==> src/rtl/keypad_scan_ctrl.sv <==
// 4x4 matrix keypad scanner: drives active-low rows, debounces full-matrix snapshots,
// and reports press/release keycode events through a small valid/ready FIFO.
module keypad_scan_ctrl #(
    parameter int SETTLE_CYCLES  = 512,
    parameter int DEBOUNCE_SCANS = 4,
    parameter int FIFO_DEPTH     = 4
) (
    input  logic        clk,
    input  logic        rst_n,
    input  logic [3:0]  cols,
    output logic [3:0]  rows,
    output logic        ev_valid,
    input  logic        ev_ready,
    output logic [3:0]  ev_key,
    output logic        ev_press,
    output logic [15:0] key_state,
    output logic        overflow
);

    localparam int SET_W = (SETTLE_CYCLES > 1) ? $clog2(SETTLE_CYCLES) : 1;
    localparam int CNT_W = (SET_W > 4) ? SET_W : 4;
    localparam int STB_W = $clog2(DEBOUNCE_SCANS + 1);
    localparam int AW    = $clog2(FIFO_DEPTH);

    localparam logic [CNT_W-1:0] SETTLE_LAST = CNT_W'(SETTLE_CYCLES - 1);
    localparam logic [CNT_W-1:0] EMIT_LAST   = CNT_W'(15);
    localparam logic [STB_W-1:0] DEB_THR     = STB_W'(DEBOUNCE_SCANS);
    localparam logic [AW:0]      DEPTH_V     = (AW + 1)'(FIFO_DEPTH);

    typedef enum logic [1:0] {
        S_SCAN    = 2'd0,
        S_COMPARE = 2'd1,
        S_EMIT    = 2'd2
    } state_e;

    function automatic logic [3:0] key_code(input logic [1:0] row, input logic [1:0] col);
        logic [3:0] code;
        case ({row, col})
            4'd0:    code = 4'd1;
            4'd1:    code = 4'd2;
            4'd2:    code = 4'd3;
            4'd3:    code = 4'd10;
            4'd4:    code = 4'd4;
            4'd5:    code = 4'd5;
            4'd6:    code = 4'd6;
            4'd7:    code = 4'd11;
            4'd8:    code = 4'd7;
            4'd9:    code = 4'd8;
            4'd10:   code = 4'd9;
            4'd11:   code = 4'd12;
            4'd12:   code = 4'd14;
            4'd13:   code = 4'd0;
            4'd14:   code = 4'd15;
            4'd15:   code = 4'd13;
            default: code = 4'd0;
        endcase
        return code;
    endfunction

    function automatic logic [3:0] row_drive(input logic [1:0] row);
        return ~(4'b0001 << row);
    endfunction

    function automatic logic [STB_W-1:0] sat_inc(input logic [STB_W-1:0] v);
        logic [STB_W-1:0] r;
        if (v == {STB_W{1'b1}}) begin
            r = v;
        end else begin
            r = v + STB_W'(1'b1);
        end
        return r;
    endfunction

    state_e           state_q, state_d;
    logic [1:0]       row_q, row_d;
    logic [CNT_W-1:0] cnt_q, cnt_d;
    logic             start_q;
    logic [3:0]       rows_q, rows_d;
    logic [15:0]      snap_q, snap_d;
    logic [15:0]      prev_q, prev_d;
    logic [STB_W-1:0] stb_q, stb_d, stb_new_s;
    logic [15:0]      key_state_q, key_state_d;
    logic             push_s;
    logic [4:0]       push_data_s;
    logic [3:0]       emit_key_s;

    logic [4:0]       mem_q [FIFO_DEPTH];
    logic [AW-1:0]    wr_q, wr_d, rd_q, rd_d;
    logic [AW:0]      count_q, count_d;
    logic             pop_s, full_s, accept_s;
    logic             ev_valid_q, ev_valid_d;
    logic [3:0]       ev_key_q, ev_key_d;
    logic             ev_press_q, ev_press_d;
    logic             overflow_q, overflow_d;

    // Scan/compare/emit sequencing and debounce bookkeeping
    always_comb begin
        state_d     = state_q;
        row_d       = row_q;
        cnt_d       = cnt_q;
        snap_d      = snap_q;
        prev_d      = prev_q;
        stb_d       = stb_q;
        key_state_d = key_state_q;
        push_s      = 1'b0;
        emit_key_s  = cnt_q[3:0];
        push_data_s = {emit_key_s, snap_q[emit_key_s]};
        stb_new_s   = (snap_q == prev_q) ? sat_inc(stb_q) : STB_W'(1'b1);
        case (state_q)
            S_SCAN: begin
                // The cycle right after reset idles with rows released so row 0 gets a full settle window.
                if (start_q) begin
                    cnt_d = cnt_q;
                end else if (cnt_q == SETTLE_LAST) begin
                    for (int c = 0; c < 4; c++) begin
                        snap_d[key_code(row_q, c[1:0])] = ~cols[c];
                    end
                    cnt_d = {CNT_W{1'b0}};
                    if (row_q == 2'd3) begin
                        state_d = S_COMPARE;
                        row_d   = 2'd0;
                    end else begin
                        row_d = row_q + 2'd1;
                    end
                end else begin
                    cnt_d = cnt_q + CNT_W'(1'b1);
                end
            end
            S_COMPARE: begin
                prev_d = snap_q;
                stb_d  = stb_new_s;
                cnt_d  = {CNT_W{1'b0}};
                if ((stb_new_s >= DEB_THR) && (snap_q != key_state_q)) begin
                    state_d = S_EMIT;
                end else begin
                    state_d = S_SCAN;
                end
            end
            S_EMIT: begin
                if (snap_q[emit_key_s] != key_state_q[emit_key_s]) begin
                    push_s                  = 1'b1;
                    key_state_d[emit_key_s] = snap_q[emit_key_s];
                end else begin
                    push_s = 1'b0;
                end
                if (cnt_q == EMIT_LAST) begin
                    state_d = S_SCAN;
                    cnt_d   = {CNT_W{1'b0}};
                end else begin
                    cnt_d = cnt_q + CNT_W'(1'b1);
                end
            end
            default: begin
                state_d = S_SCAN;
                row_d   = 2'd0;
                cnt_d   = {CNT_W{1'b0}};
            end
        endcase
        rows_d = (state_d == S_SCAN) ? row_drive(row_d) : 4'b1111;
    end

    // Event FIFO pointers and registered head; a push into a full FIFO is accepted only alongside a pop
    always_comb begin
        pop_s      = ev_valid_q & ev_ready;
        full_s     = (count_q == DEPTH_V);
        accept_s   = push_s & (~full_s | pop_s);
        overflow_d = push_s & full_s & ~pop_s;
        wr_d       = wr_q;
        rd_d       = rd_q;
        count_d    = count_q;
        if (accept_s) begin
            wr_d = wr_q + AW'(1'b1);
        end else begin
            wr_d = wr_q;
        end
        if (pop_s) begin
            rd_d = rd_q + AW'(1'b1);
        end else begin
            rd_d = rd_q;
        end
        case ({accept_s, pop_s})
            2'b10:   count_d = count_q + (AW + 1)'(1'b1);
            2'b01:   count_d = count_q - (AW + 1)'(1'b1);
            default: count_d = count_q;
        endcase
        ev_valid_d = (count_d != (AW + 1)'(1'b0));
        if (accept_s && (wr_q == rd_d)) begin
            {ev_key_d, ev_press_d} = push_data_s;
        end else begin
            {ev_key_d, ev_press_d} = mem_q[rd_d];
        end
    end

    // State, datapath and output registers
    always_ff @(posedge clk) begin
        if (!rst_n) begin
            state_q     <= S_SCAN;
            row_q       <= 2'd0;
            cnt_q       <= {CNT_W{1'b0}};
            start_q     <= 1'b1;
            rows_q      <= 4'b1111;
            snap_q      <= 16'h0000;
            prev_q      <= 16'h0000;
            stb_q       <= {STB_W{1'b0}};
            key_state_q <= 16'h0000;
            wr_q        <= {AW{1'b0}};
            rd_q        <= {AW{1'b0}};
            count_q     <= {(AW + 1){1'b0}};
            ev_valid_q  <= 1'b0;
            ev_key_q    <= 4'd0;
            ev_press_q  <= 1'b0;
            overflow_q  <= 1'b0;
            for (int i = 0; i < FIFO_DEPTH; i++) begin
                mem_q[i] <= 5'd0;
            end
        end else begin
            state_q     <= state_d;
            row_q       <= row_d;
            cnt_q       <= cnt_d;
            start_q     <= 1'b0;
            rows_q      <= rows_d;
            snap_q      <= snap_d;
            prev_q      <= prev_d;
            stb_q       <= stb_d;
            key_state_q <= key_state_d;
            wr_q        <= wr_d;
            rd_q        <= rd_d;
            count_q     <= count_d;
            ev_valid_q  <= ev_valid_d;
            ev_key_q    <= ev_key_d;
            ev_press_q  <= ev_press_d;
            overflow_q  <= overflow_d;
            if (accept_s) begin
                mem_q[wr_q] <= push_data_s;
            end
        end
    end

    assign rows      = rows_q;
    assign ev_valid  = ev_valid_q;
    assign ev_key    = ev_key_q;
    assign ev_press  = ev_press_q;
    assign key_state = key_state_q;
    assign overflow  = overflow_q;

endmodule

==> config.mk <==
export PLATFORM = asap7
export DESIGN_NAME = keypad_scan_ctrl
export DESIGN_NICKNAME = d
export VERILOG_FILES = /design/src/rtl/keypad_scan_ctrl.sv
export SDC_FILE = /design/constraint.sdc
export NUM_CORES = 1
export LEC_CHECK = 0
export ABC_AREA = 1
export BUFFER_PORTS_ARGS = -buffer_cell BUFx2_ASAP7_75t_R
export CAP_MARGIN = 10
export CORE_UTILIZATION = 30
export CORNER = TC
export CTS_BUF_LIST = BUFx2_ASAP7_75t_R
export CTS_CLUSTER_DIAMETER = 40
export DETAILED_ROUTE_END_ITERATION = 10
export HOLD_SLACK_MARGIN = 2.0
export MAX_ROUTING_LAYER = M5
export REMOVE_ABC_BUFFERS = 1
export SYNTH_ARGS = -nofsm -noshare
export SYNTH_HDL_FRONTEND = slang
export SYNTH_SLANG_ARGS = --single-unit
==> constraint.sdc <==
# times in ps, capacitances in fF
create_clock -name clk -period 400 [get_ports clk]
set_clock_uncertainty 10 [all_clocks]
set_input_delay 20 -clock clk [delete_from_list [all_inputs] [get_ports clk]]
set_output_delay 20 -clock clk [all_outputs]
set_load 2 [all_outputs]
==> summary.txt, run 1 <==
Status
  – Outcome: finished with violations
  – Violations in the final reports: negative setup slack

Floorplanning
  – Initial standard-cell utilization of the core: 30.6%
  – Std-Cell Core Area: 265 um^2
  – Overall die height: 18.4 um
  – Num rows: 60
  – Number of top-level pins: 34
  – Die outline area: 340 um^2
  – Chip width: 18.4 um

STA
  – Max-Slew Margin vs Limit: 63.5%
  – Clock period minus worst slack: 408 ps
  – Slew @ Worst Pin: 117 ps
  – Number of hold violations in the final report: 0
  – WHS: 4.77 ps
  – Number of endpoints failing setup at the final stage: 11
  – Number of pins exceeding their max-slew limit in the final report: 0
  – Maximum frequency from static timing analysis: 2.45 GHz
  – Smallest setup slack after layout: -7.92 ps
  – RSZ-0062 raised after global routing: yes
  – Post-route clock period utilization: 102%

Power and ir drop
  – Switching power: 0.190 mW
  – Switching part of the total power: 31.8%
  – Clock network fraction of design power: 26.2%
  – Share of power burned in registers: 53.9%
  – Total power divided by cell area: 6200 nW/um^2
  – Part of the power in combinational logic: 19.9%
  – Cell internal pwr: 0.406 mW
  – Leakage power: 100 nW
  – Peak supply drop: 2.50 mV

Finish
  – Number of non-filler instances in the completed layout: 875
  – Number of nets in the final layout: 758
  – Commonest non-fill, non-tap cell in the layout: DFFHQNx1
  – Number of diodes added for antenna fixing: 0
  – Post-layout utilization of the core: 36.2%
  – Area growth, synth to finish: 18.5%
  – Most used cells in the layout excluding fill and tap cells: 102 x DFFHQNx1, 77 x NOR2x1, 73 x AO21x1, 68 x INVx1, 66 x BUFx2
  – Share of cells above drive strength 1: 35.2%

Clock network
  – TritonCTS clock tree: built
  – Clk root buf: BUFx2
  – Number of buffers between clock root and the deepest sink: 2
  – Skew-Pair Late Insertion Delay: 77 ps
  – Reg clk slew, reported paths: 59 ps
  – Inserted Clock Buffers: 9
  – Clock sinks: 103
  – H-tree depth: 3

Setup path
  – Setup Crit Path Kind: flip-flop to flip-flop
  – Critical-path maximum fanout: 5
  – Category of the worst setup path launch point: flip-flop
  – Crit end category: flip-flop
  – Data arrival time of the critical path: 459 ps
  – Required time at the endpoint of the critical path: 451 ps

Detailed routing
  – Number of optimization iterations in the first detailed-route pass: 3
  – DRC marker count from the first detailed-route iteration: 89
  – Routed WL per cell: 1.91 um
  – Number of vias per cell: 6.25
  – Total vias in the final route: 5473
  – M3 layer wire length in the routed design: 791 um
  – DRC violations left: 0
  – Number of antenna-violating nets in the routed design: 0
  – Routed Wire Length: 1.67 mm
  – Post-route M2 wirelength: 770 um
  – Routed length on M4: 82 um

Synth
  – Syn Std Cell Area: 81.0 um^2
  – Post-synthesis sequential area ratio: 37.1%
  – Number of warnings reported in the yosys synthesis log: 1
  – Share of flip-flops with an asynchronous set or reset: 0%
  – FF+latch count, synth: 103
  – Syn avg cell area: 0.128 um^2
  – Count of different cell masters after synthesis: 37
  – Most used flip-flop cell after synthesis: DFFHQNx1
  – Gate count of the mapped netlist: 634

Placement
  – Placement-stage worst setup slack: -9.72 ps
  – Number of buffers added on ports: 33
  – Final HPWL DP: 1.28 mm
  – Placed cells: 830
  – Gpl congestion: 0.594

Run
  – Max-cap violations: 0

Global routing
  – Number of global-route vias before repair: 5162
  – Total global routing track utilization: 7.92%
  – Aggregate global routing overflow: 0
  – Pin count of the biggest net entering global routing: 21
  – First-pass GRT wire length: 2.66 mm

Min path
  – Hold Crit Class: input pin to flip-flop
[final timing paths]
check                               from         end  slack (ps)  cells after the start
worst min-delay path               rst_n  count_q[0]           5                      3
worst min register to register  cnt_q[7]    cnt_q[7]          40                      1
worst max register to register  cnt_q[0]    ev_valid          -8                     16
worst max-delay path            cnt_q[0]    ev_valid          -8                     16
[per-stage QoR]
| step | instance area, um^2 | TNS (ps) | power (mW) |
|---|---|---|---|
| after CTS | 95.0 | -27.9 | 0.598 |
| after global routing | 96.0 | -492 | 0.615 |
| after floorplan | 78.5 | -5766 | 0.421 |
| after global placement | 90.9 | 0 | 0.445 |
| after detailed placement | 90.9 | -25.4 | 0.446 |
| final | 96.0 | -39.5 | 0.596 |
[cell type report]
class | instances | area, um^2
sequential | 103 | 30.0
clock inverter | 7 | 1.01
inverter | 79 | 3.75
tap | 120 | 3.50
timing repair inverter | 1 | 0.102
fill | 1296 | 169
timing repair buffer | 130 | 11.2
multi-input combinational | 426 | 45.7
clock buffer | 9 | 0.656
[critical path: stages, from the launching register on]
cell and delay (ps):
DFFHQNx1 68, BUFx6f 28, BUFx6f 22, NOR2x1 14
OAI21x1 16, AOI21x1 13, NOR2x1 14, NAND2x1 14
OAI21x1 30, NOR2x2 23, INVx2 14, NAND2x2 12
FAx1 36, OAI21x1 19, OAI21x1 11, XOR2x2 32
AOI21x1 12
[state kept, by name, indices dropped and copies added (netlist names), 3 cells and up]
register   flops
ev_key         4
cnt_q          9
rows           4
mem_q         20
key_state     16
prev_q        16
snap_q        16
stb_q          3
count_q        3
[kinds of logic after synthesis]
kind of cell | share of synthesized area, %
adder cells (fa/ha/maj) | 0.252
buffers and inverters | 7.52
XOR/XNOR | 6.53
AND/OR/NAND/NOR | 23.2
flip-flops | 37.1
AO/OA/AOI/OAI | 25.4
[cells in the mapped netlist, types with 2 or more instances]
cell type / number / area share, %
NOR2x2: 2 / 0.36
BUFx2: 16 / 1.4
OAI22x1: 14 / 2.5
NOR3x1: 2 / 0.40
OA211x2: 11 / 1.6
NAND3x1: 4 / 0.79
AND5x1: 2 / 0.29
DFFHQNx1: 103 / 37
NAND2x2: 6 / 1.1
BUFx6f: 5 / 0.90
AO21x2: 4 / 0.50
AOI21x1: 45 / 6.5
AND2x2: 21 / 2.3
AND3x1: 21 / 2.3
AO22x1: 4 / 0.65
INVx2: 4 / 0.29
XOR2x2: 25 / 4.9
OA21x2: 16 / 2.0
BUFx3: 4 / 0.43
AND4x1: 2 / 0.25
OR4x1: 5 / 0.63
OR3x1: 14 / 1.5
XNOR2x2: 8 / 1.6
INVx1: 73 / 3.9
NAND2x1: 38 / 4.1
AO21x1: 74 / 8.0
OAI21x1: 24 / 3.5
NOR2x1: 78 / 8.4
[layer usage]
metal	track usage (%)	up-vias	part of all wire [%]
M1	-	2319	-
M2	15.5	2969	46
M3	11.6	161	47
M4	1.33	24	4.9
M5	1.26	0	1.6
M6	-	0	0
M7	-	-	0
[power by group through the flow]
stage          clock [mW]  combinational (mW)  sequential [mW]
4_1_cts             0.160               0.117            0.321
3_3_place_gp            0               0.110            0.335
2_1_floorplan           0              0.0821            0.339
6_report            0.156               0.118            0.321
5_1_grt             0.168               0.125            0.322
3_5_place_dp            0               0.110            0.335
[timing repair]
item | 4_1_cts | 5_1_grt
gates cloned | 0 | 2
setup endpoints to repair | 34 | 51
hold endpoints to repair | 28 | 0
setup buffers | 1 | 3
pin swaps | 5 | 10
hold buffers | 23 | 0
gates resized for setup | 11 | 20
Note: power is estimated with default switching activity, not from simulation.
==> run 2: changes to the inputs <==
--- a/config.mk
+++ b/config.mk
@@ -14,7 +14,6 @@
 export CTS_CLUSTER_DIAMETER = 40
 export DETAILED_ROUTE_END_ITERATION = 10
 export HOLD_SLACK_MARGIN = 2.0
-export MAX_ROUTING_LAYER = M5
 export REMOVE_ABC_BUFFERS = 1
 export SYNTH_ARGS = -nofsm -noshare
 export SYNTH_HDL_FRONTEND = slang
==> run 2 against run 1 <==
Net effect:
- sequential power hardly changed
- cell count is 0.80% higher
- via count is 2.7% higher
- core utilization is 0.46 points higher
- the run still ends with negative setup slack unresolved
- count of clock-buffer cells in the layout stayed put
- global-route usage is 1.8 points lower
==> summary.txt, run 2 (synthesized netlist as in run 1, its figures left out) <==
Setup path
  – Data arrival time of the critical path: 461 ps (+2 ps)
  – Critical-path maximum fanout: 5 (unchanged)
  – Required time at the endpoint of the critical path: 448 ps (-2 ps)
  – Category of the worst setup path launch point: flip-flop
  – Crit end category: flip-flop
  – Setup Crit Path Kind: flip-flop to flip-flop

Finish
  – Post-layout utilization of the core: 36.7% (+0.46 points)
  – Share of cells above drive strength 1: 36.2% (+0.99 points)
  – Number of diodes added for antenna fixing: 0 (unchanged)
  – Number of nets in the final layout: 766 (+1.1%)
  – Final std cell area, no fill: 97.2 um^2 (+1.3%)
  – Commonest non-fill, non-tap cell in the layout: DFFHQNx1
  – Area growth, synth to finish: 20.0%
  – Most used cells in the layout excluding fill and tap cells: 102 x DFFHQNx1, 75 x NOR2x1, 74 x AO21x1, 70 x BUFx2, 68 x INVx1
  – Largest reg by FF count: mem_q
  – Max reg flops: 20 (unchanged)

Detailed routing
  – Routed WL per cell: 1.91 um (-0.26%)
  – DRC violations left: 0 (unchanged)
  – Number of antenna-violating nets in the routed design: 0 (unchanged)
  – Number of vias per cell: 6.37 (+1.9%)
  – Number of optimization iterations in the first detailed-route pass: 3 (unchanged)
  – DRC marker count from the first detailed-route iteration: 90 (+1.1%)
  – Total vias in the final route: 5620 (+2.7%)
  – Routed Wire Length: 1.68 mm (+0.54%)

STA
  – Slew @ Worst Pin: 121 ps (+4.26 ps)
  – Smallest setup slack after layout: -12.4 ps (-4.52 ps)
  – Post-route clock period utilization: 103% (+1.1 points)
  – Number of hold violations in the final report: 0 (unchanged)
  – RSZ-0062 raised after global routing: yes
  – Number of pins exceeding their max-slew limit in the final report: 0 (unchanged)
  – Max-Slew Margin vs Limit: 62.2% (-1.3 points)
  – Maximum frequency from static timing analysis: 2.42 GHz (-1.1%)
  – Clock period minus worst slack: 412 ps (+4.52 ps)
  – Number of endpoints failing setup at the final stage: 28 (+17)
  – WHS: 6.72 ps (+1.94 ps)

Global routing
  – Global routing usage on M2: 15.3% (-0.15 points)
  – Aggregate global routing overflow: 0 (unchanged)
  – Most used routing layer in global routing: M2
  – M3 track demand over resource: 11.8% (+0.13 points)
  – Number of global-route vias before repair: 5174 (+0.23%)
  – Total global routing track utilization: 6.13% (-1.8 points)
  – First-pass GRT wire length: 2.67 mm (+0.45%)
  – Pin count of the biggest net entering global routing: 21 (unchanged)
  – M4 layer usage reported by global route: 1.40% (+0.068 points)

Placement
  – Final HPWL DP: 1.28 mm (-0.46%)
  – Number of buffers added on ports: 33 (unchanged)
  – Gpl congestion: 0.544 (-8.4%)
  – Cell Area, Placed: 90.9 um^2 (unchanged)

Clock network
  – Number of buffers between clock root and the deepest sink: 2 (unchanged)
  – Skew-Pair Late Insertion Delay: 77 ps (about the same)
  – Reg clk slew, reported paths: 56 ps (-3 ps)
  – TritonCTS clock tree: built
  – H-tree depth: 3 (unchanged)
  – Inserted Clock Buffers: 9 (unchanged)
  – Clk root buf: BUFx2
  – Clock sinks: 103 (unchanged)

Status
  – Outcome: finished with violations
  – Violations in the final reports: negative setup slack

Min path
  – Hold Crit Class: input pin to flip-flop

Power and ir drop
  – Total power divided by cell area: 6070 nW/um^2 (-2.1%)
  – Post-route total power: 0.590 mW (-0.90%)
  – Leakage power: 102 nW (+1.8%)
  – Peak supply drop: 2.68 mV (+7.2%)

Floorplanning
  – Number of top-level pins: 34 (unchanged)
  – Overall die height: 18.4 um (unchanged)
  – Num rows: 60 (unchanged)
  – Die outline area: 340 um^2 (unchanged)
  – Std-Cell Core Area: 265 um^2 (unchanged)
  – Initial standard-cell utilization of the core: 30.6% (unchanged)
  – Chip width: 18.4 um (unchanged)

Run
  – Max-cap violations: 0 (unchanged)
[run 2: changes by cell type in the layout (fill, tap and decap cells not counted), moves of 2 or more]
cell | before | now
BUFx2 | 66 | 70
BUFx3 | 61 | 65
INVx3 | 4 | 2
INVx6 | 2 | 0
NOR2x1 | 77 | 75
NOR2x2 | 3 | 5
[run 2: critical path: stages (launching register included)]
cell and delay (ps):
DFFHQNx1 67, BUFx6f 32, BUFx6f 24, NOR2x1 13, OAI21x1 13, AOI21x1 17
NOR2x1 13, NAND2x1 20, OAI21x1 25, NOR2x2 22, INVx2 13, NAND2x2 14
FAx1 28, OAI21x1 21, OAI21x1 15, XOR2x2 32, AOI21x1 12
[run 2: what timing repair did]
| item | 4_1_cts | 5_1_grt |
|---|---|---|
| gates cloned | 0 | 1 |
| gates resized for setup | 13 | 26 |
| setup endpoints to repair | 30 | 54 |
| setup buffers | 1 | 7 |
| hold endpoints to repair | 28 | 3 |
| pin swaps | 5 | 27 |
| hold buffers | 26 | 2 |
[run 2: report_power, final]
part           total [mW]  switching [mW]  internal, mW
Combinational       0.120          0.0667        0.0532
Sequential          0.321         0.00401         0.317
Clock               0.149           0.115        0.0345
[run 2: stage by stage]
step                setup WS, ps  setup TNS, ps  cells
floorplan                   -136          -5766    608
global placement           0.387              0    830
detailed placement         -8.35          -23.3    830
CTS                        -7.50          -13.6    872
global route               -30.9           -725    882
finish                     -12.4           -114    882
[run 2: final timing paths]
check	from	endpoint	slack (ps)	cells past startpoint
worst max-delay path	cnt_q[0]	ev_valid	-12	16
worst min-delay path	cols[0]	snap_q[14]	7	6
worst max register to register	cnt_q[0]	ev_valid	-12	16
worst min register to register	cnt_q[7]	cnt_q[7]	41	1
[run 2: final cells by class]
cell class                 instances  area [um^2]
inverter                          79         3.78
fill                            1293          168
sequential                       103         30.0
clock inverter                     6         1.09
multi-input combinational        426         46.0
clock buffer                       9        0.656
timing repair inverter             1        0.146
tap                              120         3.50
timing repair buffer             138         12.0
[run 2: metal layers]
metal | routed length [um] | share of wire [%]
M7 | 0 | 0
M6 | 0 | 0
M5 | 27 | 1.6
M4 | 91 | 5.4
M3 | 801 | 48
M2 | 760 | 45
